File: config.mk
export PLATFORM = asap7
export DESIGN_NAME = div_unit
export DESIGN_NICKNAME = d
export VERILOG_FILES = /design/src/rtl/div_pkg.sv /design/src/rtl/div_step.sv /design/src/rtl/div_unit.sv
export SDC_FILE = /design/constraint.sdc
export NUM_CORES = 1
export LEC_CHECK = 0
export BUFFER_PORTS_ARGS = -buffer_cell BUFx4_ASAP7_75t_R
export CAP_MARGIN = 15
export CORE_AREA = 1 1 22.2 22.4
export CORNER = BC
export CTS_BUF_LIST = BUFx4_ASAP7_75t_R BUFx8_ASAP7_75t_R BUFx16f_ASAP7_75t_R
export DETAILED_ROUTE_END_ITERATION = 10
export DIE_AREA = 0 0 23.2 23.4
export RECOVER_POWER = 50
export SLEW_MARGIN = 20
export SYNTH_ARGS = -nofsm -noshare
export SYNTH_HDL_FRONTEND = slang
export SYNTH_SLANG_ARGS = --single-unit
File: constraint.sdc
# times in ps, capacitances in fF
create_clock -name clk -period 330 [get_ports clk]
set_input_delay 66 -clock clk [delete_from_list [all_inputs] [get_ports clk]]
set_output_delay 66 -clock clk [all_outputs]
set_load 1 [all_outputs]
File: src/rtl/div_pkg.sv
// Shared definitions for the iterative divider: default operand width,
// FSM state encoding and the step-counter width helper.
package div_pkg;
    localparam int DIV_WIDTH = 32;

    typedef enum logic [1:0] {
        S_IDLE = 2'd0,
        S_RUN  = 2'd1,
        S_FIN  = 2'd2
    } div_state_t;

    function automatic int step_cnt_w(input int width);
        return (width > 1) ? $clog2(width) : 1;
    endfunction
endpackage

File: src/rtl/div_step.sv
// One restoring-division step: shift {rem,q} left by one, subtract the divisor
// from the partial remainder when it fits and shift in the quotient bit.
module div_step
    import div_pkg::*;
#(
    parameter int WIDTH = DIV_WIDTH
) (
    input  logic [2*WIDTH:0] acc,
    input  logic [WIDTH-1:0] dvs,
    output logic [2*WIDTH:0] acc_next
);
    logic [WIDTH+1:0] rem_s;
    logic [WIDTH+1:0] diff;

    // diff sign bit is the borrow: set means the shifted remainder is below the divisor
    always_comb begin
        rem_s = {acc[2*WIDTH:WIDTH], acc[WIDTH-1]};
        diff  = rem_s - {2'b00, dvs};
        if (diff[WIDTH+1]) begin
            acc_next = {rem_s[WIDTH:0], acc[WIDTH-2:0], 1'b0};
        end else begin
            acc_next = {diff[WIDTH:0], acc[WIDTH-2:0], 1'b1};
        end
    end
endmodule

File: src/rtl/div_unit.sv
// Multi-cycle restoring divider for DIV/DIVU: one quotient bit per clock, quotient -> LO, remainder -> HI.
// Define DIV_SIGNED_EN to honour is_signed (magnitude convert in, negate out); otherwise all operands are unsigned.
module div_unit
    import div_pkg::*;
#(
    parameter int WIDTH = DIV_WIDTH
) (
    input  logic             clk,
    input  logic             reset,
    input  logic             start,
    input  logic             is_signed,
    input  logic [WIDTH-1:0] dividend,
    input  logic [WIDTH-1:0] divisor,
    output logic             busy,
    output logic             done,
    output logic [WIDTH-1:0] quotient,
    output logic [WIDTH-1:0] remainder,
    output logic             div_by_zero
);
    localparam int            CW   = step_cnt_w(WIDTH);
    localparam logic [CW-1:0] LAST = CW'(WIDTH - 1);

    div_state_t       state;
    logic [CW-1:0]    cnt;
    logic [2*WIDTH:0] acc;
    logic [2*WIDTH:0] acc_next;
    logic [WIDTH-1:0] dvs;
    logic [WIDTH-1:0] dvd_mag;
    logic [WIDTH-1:0] dvs_mag;
    logic [WIDTH-1:0] q_raw;
    logic [WIDTH-1:0] r_raw;
    logic [WIDTH-1:0] q_fix;
    logic [WIDTH-1:0] r_fix;
    logic [WIDTH-1:0] dz_rem;

    div_step #(.WIDTH(WIDTH)) u_step (
        .acc      (acc),
        .dvs      (dvs),
        .acc_next (acc_next)
    );

    assign q_raw = acc_next[WIDTH-1:0];
    assign r_raw = acc_next[2*WIDTH-1:WIDTH];

`ifdef DIV_SIGNED_EN
    logic dvd_neg;
    logic dvs_neg;
    logic neg_q;
    logic neg_r;

    assign dvd_neg = is_signed & dividend[WIDTH-1];
    assign dvs_neg = is_signed & divisor[WIDTH-1];
    assign dvd_mag = dvd_neg ? (~dividend + 1'b1) : dividend;
    assign dvs_mag = dvs_neg ? (~divisor + 1'b1) : divisor;

    always_ff @(posedge clk) begin
        if (reset) begin
            neg_q <= 1'b0;
            neg_r <= 1'b0;
        end else if (state == S_IDLE && start) begin
            neg_q <= dvd_neg ^ dvs_neg;
            neg_r <= dvd_neg;
        end
    end

    assign q_fix  = neg_q ? (~q_raw + 1'b1) : q_raw;
    assign r_fix  = neg_r ? (~r_raw + 1'b1) : r_raw;
    // re-applying the dividend sign to its magnitude restores the latched dividend
    assign dz_rem = neg_r ? (~acc[WIDTH-1:0] + 1'b1) : acc[WIDTH-1:0];
`else
    logic unused_sign;
    assign unused_sign = is_signed;
    assign dvd_mag     = dividend;
    assign dvs_mag     = divisor;
    assign q_fix       = q_raw;
    assign r_fix       = r_raw;
    assign dz_rem      = acc[WIDTH-1:0];
`endif

    always_ff @(posedge clk) begin
        if (reset) begin
            state       <= S_IDLE;
            cnt         <= '0;
            acc         <= '0;
            dvs         <= '0;
            busy        <= 1'b0;
            done        <= 1'b0;
            quotient    <= '0;
            remainder   <= '0;
            div_by_zero <= 1'b0;
        end else begin
            done <= 1'b0;
            case (state)
                S_IDLE: begin
                    if (start) begin
                        acc         <= {{(WIDTH+1){1'b0}}, dvd_mag};
                        dvs         <= dvs_mag;
                        cnt         <= '0;
                        busy        <= 1'b1;
                        div_by_zero <= 1'b0;
                        state       <= (divisor == '0) ? S_FIN : S_RUN;
                    end
                end
                S_RUN: begin
                    acc <= acc_next;
                    cnt <= cnt + 1'b1;
                    if (cnt == LAST) begin
                        quotient  <= q_fix;
                        remainder <= r_fix;
                        done      <= 1'b1;
                        busy      <= 1'b0;
                        state     <= S_FIN;
                    end
                end
                S_FIN: begin
                    // still busy here only on the divide-by-zero path, which publishes its result now
                    if (busy) begin
                        quotient    <= '1;
                        remainder   <= dz_rem;
                        div_by_zero <= 1'b1;
                        done        <= 1'b1;
                        busy        <= 1'b0;
                    end
                    state <= S_IDLE;
                end
                default: state <= S_IDLE;
            endcase
        end
    end
endmodule

### Word-level counts from Yosys, hierarchy flattened

Cells that the tools add are included.

* bits of input ports: 68
* register bits after elaboration: 171
* logic and storage cells: 53
* output and inout port bits: 67

* equality and inequality tests: 6
* multiplexer cells: 24
* reduce and logical (&&, ||, !) cells: 12
* add/subtract/negate cells: 2

Operators with widths (number)
* 65-bit two-way mux: 2
* 65-bit case mux with 2 select lines: 1
* 32-bit two-way mux: 4
* 32-bit case mux with 2 select lines: 2
* 34-bit by 32-bit subtractor with 34-bit output: 1
* 32-bit zero test: 1
* 5-bit case mux with 2 select lines: 1
* 3-bit AND reduction: 3
* 1-bit two-way mux: 6
* 2-bit two-way mux: 3
* 2-bit inequality test (second input constant): 3
* 2-bit AND reduction: 3
* 2-bit nonzero test: 3
* 5-bit by 1-bit adder with 5-bit output (second input constant): 1
* 5-bit == test (second input constant): 1
* 5-bit two-way mux: 1
* 1-bit case mux with 2 select lines: 2
* 2-bit case mux with 2 select lines: 1
* 1-bit case mux with 3 select lines: 1
* 3-bit nonzero test: 1
* 2-bit by 1-bit == test with 1-bit output (second input constant): 1
* 2-bit == test (second input constant): 1
* 2-bit zero test: 1

### Depth between registers and ports, before layout

Gate-level depths: netlist of the first run.

* depth after elaboration: 4
* depth in mapped cells: 15
* mapped depth without buffers: 12

### Hierarchy

From an unflattened synthesis of the first run, not the netlist that was laid out.

* cells, all modules: 1395
* area, all modules: 167.757 um^2

Modules (own cells, without submodules)
* div_unit: area an instance 112.660 um^2, seq. area each 49.864 um^2, instances 1, cells each 895
* div_step: area an instance 55.098 um^2, seq. area each 0.000 um^2, instances 1, cells each 500

### Worst setup path before layout of the first run

Ideal clock, no wire load.

* path kind: reg-to-reg
* from: register acc[31]
* to: register remainder[31]
* arrival time: 324.9 ps
* setup time: 15.2 ps
* data required time: 314.8 ps
* path buffers: 3
* clock period less this slack: 340.1 ps
* cell stages (with the launch flop): 16
* setup slack: -10.1 ps
* path through: DFFHQNx1 -> INVx1 -> NOR2x1 -> FAx1 -> MAJx2 -> OA211x2 -> OA211x2 -> AND3x2 -> BUFx6f -> OA21x2 -> OR4x1 -> BUFx6f -> BUFx4f -> NAND2x1 -> OA211x2 -> OA211x2

* longest elaborated chain between the ends: 4
* elaborated cells between the ends (all ways): 5
* those cells by class: 1 x add/sub; 4 x mux

RTL lines
* start, declared: line div_unit.sv:25 `logic [2*WIDTH:0] acc;`
* start signal, assigned: line div_unit.sv:96 `acc <= {{(WIDTH+1){1'b0}}, dvd_mag};`
* start signal, assigned: line div_unit.sv:105 `acc <= acc_next;`
* 34-bit by 32-bit subtractor with 34-bit output: line div_step.sv:18 `diff = rem_s - {2'b00, dvs};`
* 65-bit two-way mux: line div_step.sv:19 `if (diff[WIDTH+1]) begin`
* 32-bit two-way mux: line div_unit.sv:107 `if (cnt == LAST) begin`
* 32-bit case mux with 2 select lines (*): line div_unit.sv:93 `case (state)`
* end signal, assigned: line div_unit.sv:109 `remainder <= r_fix;`
* end signal, assigned: line div_unit.sv:119 `remainder <= dz_rem;`
* end, declared: line div_unit.sv:17 `output logic [WIDTH-1:0] remainder,`

Every way passes the cells marked *; elsewhere a longest branch is shown, timed or not. The select of a mux whose other input is x is not followed.
A chain may end at the register's enable or synchronous reset.

### Worst setup path in the final report of the first run

* from: register acc[31]
* to: register remainder[9]

* longest elaborated chain between the ends: 4

RTL lines (line)
* 34-bit by 32-bit subtractor with 34-bit output: div_step.sv:18
* 65-bit two-way mux: div_step.sv:19
* 32-bit two-way mux: div_unit.sv:107
* 32-bit case mux with 2 select lines: div_unit.sv:93

Every way passes these cells. The select of a mux whose other input is x is not followed.

==> results.sh, run 1 <==
export IMPL_cts_tree="built"
export IMPL_grt_total_usage_pct=8.12
export IMPL_path_buf_inv=2
export IMPL_critPathMaxFanout=15
export IMPL_die_x_um=23.2
export IMPL_coreArea_um2=446
export IMPL_m3_length_mm=1.72
export IMPL_yosys_register_bits=171
export IMPL_cts_hold_buf=0
export IMPL_cp_start_kind="flop"
export IMPL_hold_path_class="in -> reg"
export IMPL_drt_wl_total_mm=3.70
export IMPL_synthArstFlopShare_pct=0
export IMPL_synth_area_leaders="DFFHQNx1 32%, OA211x2 7.4%, XNOR2x2 5.8%"
export IMPL_path_clk_slew_ps=13
export IMPL_grt_pass1_wl_mm=5.65
export IMPL_synth_fa_ha_area_share_pct=1.07
export IMPL_grt_pass1_vias=10241
export IMPL_synthesis_area_um2=154
export IMPL_dp_hpwl_mm=2.77
export IMPL_path_cells="INVx2 > NOR2x1 > FAx1 > MAJx2 > OA211x2 > OA211x2 > AND3x2 > OA21x2 > OR4x1 > BUFx6f > AO21x2 > XNOR2x2 > OA211x2"
export IMPL_synth_comb_area_leader="compound AO/OA/AOI/OAI gates"
export IMPL_wl_per_cell_um=2.50
export IMPL_slowest_delay_ps=42
export IMPL_yosys_area_top_type_share_pct=32.3
export IMPL_synth_main_ff_cell="DFFHQNx1"
export IMPL_worstPathRequired_ps=401
export IMPL_grt_max_degree=77
export IMPL_overflow=0
export IMPL_drive_gt1_share_pct=41.0
export IMPL_yosys_area_top_type="DFFHQNx1"
export IMPL_nNetsFinal=1380
export IMPL_path_delay_family="compound AO/OA/AOI/OAI gates"
export IMPL_stdcell_count=1480
export IMPL_hold_viol_final=0
export IMPL_synth_simple_area_share_pct=17.1
export IMPL_remaining_drc_errors=0
export IMPL_ctsRootBufferMaster="BUFx4"
export IMPL_clock_path_buffers=2
export IMPL_status="finished, final reports clean"
export IMPL_critPathSlowestCell="DFFHQNx1"
export IMPL_place_inst=1446
export IMPL_peakVddDrop_mv=7.39
export IMPL_cts_max_level=4
export IMPL_syn2layout_area_growth_pct=16.6
export IMPL_power_leakage_nw=124
export IMPL_synthXorXnorAreaFrac_pct=8.30
export IMPL_worstMarginPinSlew_ps=285
export IMPL_crit_top_cell="OA211x2"
export IMPL_clock_sinks=171
export IMPL_fin_ws_ps=1.10
export IMPL_drtIter0Drc=359
export IMPL_routed_via_density=7.65
export IMPL_clock_skew_ps=8.81
export IMPL_synth_commonest_cells="171 x DFFHQNx1, 151 x INVx1, 98 x OA211x2"
export IMPL_period_share_pct=99.7
export IMPL_critPathCaptureType="flop"
export IMPL_wirelength_m2_mm=1.58
export IMPL_postRouteAntennaNets=0
export IMPL_fp_dieH_um=23.4
export IMPL_synth_nets=1252
export IMPL_cts_made_buffers=17
export IMPL_crit_type="reg -> reg"
export IMPL_rsz0062_at_grt="true"
export IMPL_period_needed_ps=329
export IMPL_max_slew_margin_rel_pct=10.9
export IMPL_post_route_util_pct=40.4
export IMPL_avgSynthCellArea_um2=0.131
export IMPL_initial_core_util_pct=34.6
export IMPL_boundaryPins=135
export IMPL_seq_area_frac_synth_pct=32.3
export IMPL_fmax_mhz=3040
export IMPL_place_congestion=0.558
export IMPL_syn_inst=1183
export IMPL_insertion_delay_ps=84
export IMPL_yosysMostFrequentCell="DFFHQNx1"
export IMPL_wl_m4_um=326
export IMPL_dp_slack_ps=-3.45
export IMPL_yosys_warnings=1
export IMPL_power_density_nw_per_um2=12900
export IMPL_finalSetupViolCount=0
export IMPL_diodes=0
export IMPL_maxCapViolCount=0
export IMPL_rows=78
export IMPL_vias=11327
export IMPL_ys_types=43
export IMPL_crit_arrival_ps=400
export IMPL_port_buffers=133
export IMPL_power_mw=2.32
export IMPL_drv_slew=0
export IMPL_drtPass1Iterations=4
export IMPL_synth_compound_area_share_pct=32.6
export IMPL_fp_dieArea_um2=543
[placed cells by master (no fill, tap or decap), drive strengths merged, types with 10 or more instances in the layout]
master  netlist  routed
OR2          18      18
OR4          11      11
OAI22        17      17
INV         156     164
AND2         64      64
NAND2        87      87
OR3          22      22
MAJ          11      11
AO221        45      45
BUF          82     213
AO21         83      83
DFFHQN      171     171
OA31         12      12
AOI21        14      14
NOR3         10      10
AO22         10      10
XNOR2        77      77
OA21         31      31
AND3         54      54
OA211        98      98
AND4         11      11
AOI211       49      49
OAI21        11      11
AO32         15      15
[sequential cells by signal, indices dropped and copies added, names as in the netlist]
register	count
dvs	32
acc	65
div_by_zero	1
quotient	32
done	1
busy	1
remainder	32
state	2
cnt	5
[cell type report]
class	instances	area, µm²
well taps	156	4.55
flip-flops and latches	171	49.9
inverters	156	6.93
repair buffers	191	18.9
clock buffers	22	6.84
fillers	2130	266
multi-input cells	774	91.5
clock inverters	10	1.43
[stage by stage]
| step | hold slack (ps) | area (µm²) | TNS [ps] |
|---|---|---|---|
| finish | 7.86 | 180 | 0 |
| global route | 4.29 | 180 | -109 |
| CTS | 7.29 | 180 | 0 |
| detailed placement | 39.5 | 172 | -22.2 |
| global placement | 39.4 | 172 | -14.4 |
| floorplan | 38.0 | 155 | -129 |
[worst register-to-register path: stages, from the launching register on]
cell and delay (ps):
DFFHQNx1 42, INVx2 9, NOR2x1 10, FAx1 21, MAJx2 29, OA211x2 25
OA211x2 28, AND3x2 18, OA21x2 19, OR4x1 30, BUFx6f 20, AO21x2 28
XNOR2x2 22, OA211x2 18
[layer usage]
| metal | global-route usage [%] | vias to the layer above | share of wire [%] |
|---|---|---|---|
| M1 | - | 4420 | - |
| M2 | 20.1 | 6282 | 43 |
| M3 | 15.4 | 558 | 47 |
| M4 | 2.68 | 67 | 8.8 |
| M5 | 1.56 | 0 | 2.0 |
| M6 | 0 | 0 | 0 |
| M7 | 0.0102 | - | 0 |
[where the power goes]
group          internal, mW  total (mW)  switching [mW]
Clock                 0.633        1.01           0.380
Sequential            0.831       0.876          0.0448
Combinational         0.227       0.431           0.203
Total                  1.69        2.32           0.628
[final timing paths]
path,start,to,slack (ps),cells past startpoint
worst max register to register,acc[31],remainder[9],1,13
worst min-delay path,divisor[31],dvs[31],8,2
worst min register to register,acc[55],acc[55],39,1
worst max-delay path,acc[31],remainder[9],1,13
[kinds of logic (layout without fill, tap and decap cells)]
group / count (synthesis) / count (layout)
AOI/OAI and AO/OA: 397 / 397
and+or+nand+nor: 287 / 287
buffers and inverters: 238 / 379
DFF: 171 / 171
xor gates and xnor gates: 78 / 78
adders and majority gates: 12 / 12
[timing repair]
| item | in CTS | in global routing |
|---|---|---|
| setup endpoints to repair | 2 | 38 |
| setup buffers | 0 | 2 |
| pin swaps | 1 | 1 |
| cloned | 0 | 0 |
| resized for setup | 0 | 2 |
No activity file was read; power rests on OpenSTA's default activity.
==> run 2, diff against run 1 <==
--- a/config.mk
+++ b/config.mk
@@ -13,4 +13,5 @@
 export DETAILED_ROUTE_END_ITERATION = 10
 export DIE_AREA = 0 0 23.2 23.4
+export PLACE_DENSITY = 0.54
 export RECOVER_POWER = 50
 export SLEW_MARGIN = 20
==> constraint.sdc (replaced) <==
# times in ps, capacitances in fF
create_clock -name clk -period 330 [get_ports clk]
set_input_delay 99 -clock clk [delete_from_list [all_inputs] [get_ports clk]]
set_output_delay 99 -clock clk [all_outputs]
set_load 1 [all_outputs]
==> results.sh, run 2 (same netlist as run 1, synthesis figures left out) <==
export IMPL_drv_slew=0
export IMPL_die_x_um=23.2
export IMPL_reg2reg_depth=13
export IMPL_initial_core_util_pct=34.6
export IMPL_rsz0062_at_grt="true"
export IMPL_place_congestion=0.570
export IMPL_cts_tree="built"
export IMPL_dp_hpwl_mm=2.85
export IMPL_hold_path_class="in -> reg"
export IMPL_hold_end="acc[14]"
export IMPL_syn2layout_area_growth_pct=16.3
export IMPL_place_inst=1454
export IMPL_finalSetupTns_ps=0
export IMPL_cts_made_buffers=17
export IMPL_drtIter0Drc=346
export IMPL_clock_power_share_pct=40.4
export IMPL_power_leakage_nw=125
export IMPL_period_share_pct=99.3
export IMPL_switching_share_pct=27.5
export IMPL_drtPass1Iterations=4
export IMPL_clock_skew_ps=6.83
export IMPL_boundaryPins=135
export IMPL_fmax_mhz=3050
export IMPL_overflow=0
export IMPL_final_area_um2=180
export IMPL_routed_via_density=7.80
export IMPL_p_seq_share_pct=39.8
export IMPL_power_mw=2.20
export IMPL_drt_wl_total_mm=3.87
export IMPL_hold_viol_final=0
export IMPL_wl_per_cell_um=2.60
export IMPL_fillers=2196
export IMPL_remaining_drc_errors=0
export IMPL_mostFrequentLayoutCell="DFFHQNx1"
export IMPL_reg2reg_from="acc[31]"
export IMPL_cp_start_kind="flop"
export IMPL_regMostFlops="acc"
export IMPL_largest_reg_flops=65
export IMPL_critPathMaxFanout=5
export IMPL_clock_path_buffers=2
export IMPL_clock_sinks=171
export IMPL_path_clk_slew_ps=12
export IMPL_grt_total_usage_pct=8.43
export IMPL_switching_power_uw=605
export IMPL_period_needed_ps=328
export IMPL_power_density_nw_per_um2=12200
export IMPL_status="finished, final reports clean"
export IMPL_stdcell_count=1488
export IMPL_peakVddDrop_mv=5.98
export IMPL_insertion_delay_ps=82
export IMPL_post_dp_cell_area_um2=173
export IMPL_grt_pass1_vias=10183
export IMPL_grt_max_degree=77
export IMPL_holdPathStages=2
export IMPL_rows=78
export IMPL_crit_type="reg -> reg"
export IMPL_vias=11606
export IMPL_maxCapViolCount=0
export IMPL_fp_dieH_um=23.4
export IMPL_coreArea_um2=446
export IMPL_port_buffers=133
export IMPL_worstPathRequired_ps=401
export IMPL_finalSetupViolCount=0
export IMPL_hold_start="reset"
export IMPL_critPathCaptureType="flop"
export IMPL_fp_dieArea_um2=543
export IMPL_diodes=0
export IMPL_r2r_slack_ps=2
export IMPL_comb_power_share_pct=19.9
export IMPL_postRouteAntennaNets=0
export IMPL_rr_endpoint="remainder[9]"
export IMPL_nNetsFinal=1390
export IMPL_ctsRootBufferMaster="BUFx4"
export IMPL_drive_gt1_share_pct=41.4
export IMPL_grt_pass1_wl_mm=5.80
export IMPL_crit_arrival_ps=399
export IMPL_worstMarginPinSlew_ps=277
export IMPL_final_cell_mix="171 x DFFHQNx1, 150 x INVx1, 136 x BUFx4"
export IMPL_max_slew_margin_rel_pct=13.5
export IMPL_power_internal_mw=1.60
export IMPL_cts_max_level=4
==> run 2: critical path: stages, from the launching register on <==
cell and delay, ps:
DFFHQNx1 42, INVx2 8, NOR2x1 11, FAx1 20, MAJx2 25, OA211x2 24, OA211x2 27, AND3x2 17
OA21x2 19, OR4x2 41, BUFx6f 19, AO21x2 22, XNOR2x2 23, OA211x2 19
==> run 2: cell type report <==
cell class              instances  area [µm²]  share of cell area [%]
inverters                     156        6.91                    3.85
clock buffers                  21        5.79                    3.22
flip-flops and latches        171        49.9                    27.7
clock inverters                 9        1.02                   0.568
multi-input cells             774        91.6                    51.0
repair buffers                201        20.0                    11.1
well taps                     156        4.55                    2.53
==> run 2: worst max path at each step <==
stage                       start           end  slack [ps]  cells after the start
final                     acc[31]  remainder[9]           2                     13
after global routing      acc[31]  remainder[9]          -5                     13
after CTS                 acc[31]       acc[52]           3                     13
after detailed placement  acc[31]  remainder[9]          -6                     13
after global placement    acc[31]  remainder[9]          -5                     13
after floorplan           acc[31]       acc[42]          -9                     15
==> run 2: layer usage <==
layer | up-vias | global-route usage, % | share of wire (%) | wire [µm]
M2 | 6532 | 21.4 | 44 | 1720
M1 | 4439 | - | - | -
M7 | - | 0 | 0 | 0
M5 | 0 | 2.21 | 2.7 | 105
M6 | 0 | 0 | 0 | 0
M4 | 90 | 2.28 | 7.3 | 283
M3 | 545 | 15.5 | 46 | 1760
==> run 2: repair_timing <==
action / in CTS / in global routing
setup buffers: 0 / 2
endpoints found under the setup margin: 10 / 50
pin swaps: 1 / 10
gates cloned: 0 / 2
hold buffers: 0 / 0
hold endpoints to repair: 0 / 0
resized for setup: 1 / 7
==> run 2: power groups by stage <==
stage | sequential [mW] | combinational, mW | clock (mW)
floorplan | 0.892 | 0.347 | 0
global route | 0.878 | 0.456 | 0.928
CTS | 0.876 | 0.434 | 0.900
detailed placement | 0.899 | 0.432 | 0
global placement | 0.899 | 0.432 | 0
finish | 0.876 | 0.437 | 0.888
==> run 2: per-stage QoR <==
stage	hold slack, ps	util [%]	setup slack, ps
after detailed placement	39.7	38.7	-6.18
after global placement	38.8	38.7	-4.51
final	35.3	40.3	2.17
after global routing	31.9	40.3	-5.36
after floorplan	38.0	-	-9.02
after CTS	30.9	40.3	2.65
==> run 3, diff against run 2 <==
Settings changed: PLACE_DENSITY 0.54 to unset, REMOVE_ABC_BUFFERS set to 1.
==> results.sh, run 3 (same netlist as run 1, synthesis figures left out) <==
export IMPL_stdcell_count=1487
export IMPL_worstMarginPinSlew_ps=316
export IMPL_syn2layout_area_growth_pct=16.7
export IMPL_status="finished, final reports clean"
export IMPL_grt_pass1_vias=10434
export IMPL_worstPathRequired_ps=395
export IMPL_max_slew_margin_rel_pct=1.32
export IMPL_nNetsFinal=1387
export IMPL_boundaryPins=135
export IMPL_critPathMaxFanout=76
export IMPL_finalSetupTns_ps=0
export IMPL_globalRoutem3Util_pct=15.5
export IMPL_drtIter0Drc=461
export IMPL_rows=78
export IMPL_wl_per_cell_um=2.48
export IMPL_peakVddDrop_mv=6.32
export IMPL_grt_pass1_wl_mm=5.66
export IMPL_cts_max_level=4
export IMPL_drt_wl_total_mm=3.69
export IMPL_final_cell_mix="171 x DFFHQNx1, 151 x INVx1, 134 x BUFx4"
export IMPL_ctsRootBufferMaster="BUFx4"
export IMPL_switching_power_uw=661
export IMPL_hold_viol_final=0
export IMPL_dp_slack_ps=-0.108
export IMPL_grt_total_usage_pct=8.11
export IMPL_m2_usage_pct=19.9
export IMPL_place_inst=1453
export IMPL_cp_start_kind="flop"
export IMPL_diodes=0
export IMPL_fp_dieH_um=23.4
export IMPL_crit_arrival_ps=395
export IMPL_initial_core_util_pct=34.6
export IMPL_mostFrequentLayoutCell="DFFHQNx1"
export IMPL_power_leakage_nw=124
export IMPL_drive_gt1_share_pct=40.9
export IMPL_path_clk_slew_ps=12
export IMPL_period_needed_ps=329
export IMPL_use_m4_pct=1.99
export IMPL_rsz0062_at_grt="true"
export IMPL_coreArea_um2=446
export IMPL_drv_slew=0
export IMPL_switching_share_pct=29.5
export IMPL_maxCapViolCount=0
export IMPL_place_congestion=0.571
export IMPL_crit_type="reg -> reg"
export IMPL_hold_path_class="reg -> reg"
export IMPL_remaining_drc_errors=0
export IMPL_fp_dieArea_um2=543
export IMPL_die_x_um=23.2
export IMPL_drtPass1Iterations=5
export IMPL_critPathCaptureType="flop"
export IMPL_fmax_mhz=3040
export IMPL_period_share_pct=99.8
export IMPL_clock_skew_ps=7.89
export IMPL_power_density_nw_per_um2=12400
export IMPL_fin_ws_ps=0.592
export IMPL_cts_tree="built"
export IMPL_grt_max_degree=77
export IMPL_clock_path_buffers=2
export IMPL_power_internal_mw=1.58
export IMPL_postRouteAntennaNets=0
export IMPL_critPathSlowestCell="BUFx2"
export IMPL_path_cells="INVx1 > NAND2x2 > BUFx2 > NAND2x1 > OA211x2 > AOI211x1"
export IMPL_insertion_delay_ps=83
export IMPL_regMostFlops="acc"
export IMPL_p_seq_share_pct=39.0
export IMPL_grt_busiest_layer="M2"
export IMPL_dp_hpwl_mm=2.76
export IMPL_slowest_delay_ps=92
export IMPL_comb_power_share_pct=19.3
export IMPL_clock_sinks=171
export IMPL_largest_reg_flops=65
export IMPL_finalSetupViolCount=0
export IMPL_cts_hold_buf=0
export IMPL_cts_made_buffers=17
export IMPL_routed_via_density=7.74
export IMPL_clock_power_share_pct=41.7
export IMPL_overflow=0
export IMPL_port_buffers=133
export IMPL_vias=11505
run 3: timing repair:
action,in CTS,in global routing
endpoints found under the setup margin,0,39
setup buffers,0,2
resized for setup,0,6
run 3: routing by layer:
metal	wire (µm)	vias to the layer above
M1	-	4432
M2	1550	6352
M3	1730	636
M4	306	85
M5	99	0
M6	0	0
M7	0	-
run 3: power groups by stage:
stage	Clock, mW	Combinational [mW]	Sequential [mW]
2_1_floorplan	0	0.324	0.900
3_3_place_gp	0	0.429	0.898
3_5_place_dp	0	0.430	0.898
4_1_cts	0.943	0.432	0.874
5_1_grt	0.969	0.451	0.876
6_report	0.933	0.433	0.874
run 3: area by class of cell:
class / instances / area (µm²)
inverter: 156 / 6.90
clock inverter: 15 / 2.83
multi-input combinational: 774 / 91.4
fill: 2189 / 266
clock buffer: 17 / 5.23
sequential: 171 / 49.9
tap: 156 / 4.55
timing repair buffer: 198 / 19.5
run 3: worst max-delay path, delay by kind of cell (launching register included):
| family | cells | cell delay [ps] |
|---|---|---|
| AO/OA/AOI/OAI | 2 | 51 |
| buffers and inverters | 2 | 119 |
| flip-flops | 1 | 57 |
| AND/OR/NAND/NOR | 2 | 28 |
run 3: final timing paths:
| kind | startpoint | endpoint | slack (ps) | depth (start not counted) |
|---|---|---|---|---|
| hold reg to reg | acc[59] | acc[59] | 41 | 1 |
| setup reg to reg | state[0] | acc[30] | 0.6 | 6 |
| hold / removal | acc[59] | acc[59] | 41 | 1 |
| setup / recovery | state[0] | acc[30] | 0.6 | 6 |
run 3: per-stage QoR:
step                power, mW  area (µm²)  hold slack (ps)  utilization [%]
global placement         1.33         172             40.3             38.6
floorplan                1.22         148             38.0                -
global route             2.30         180             38.2             40.4
CTS                      2.25         180             38.1             40.4
detailed placement       1.33         172             40.8             38.6
finish                   2.24         180             41.1             40.4
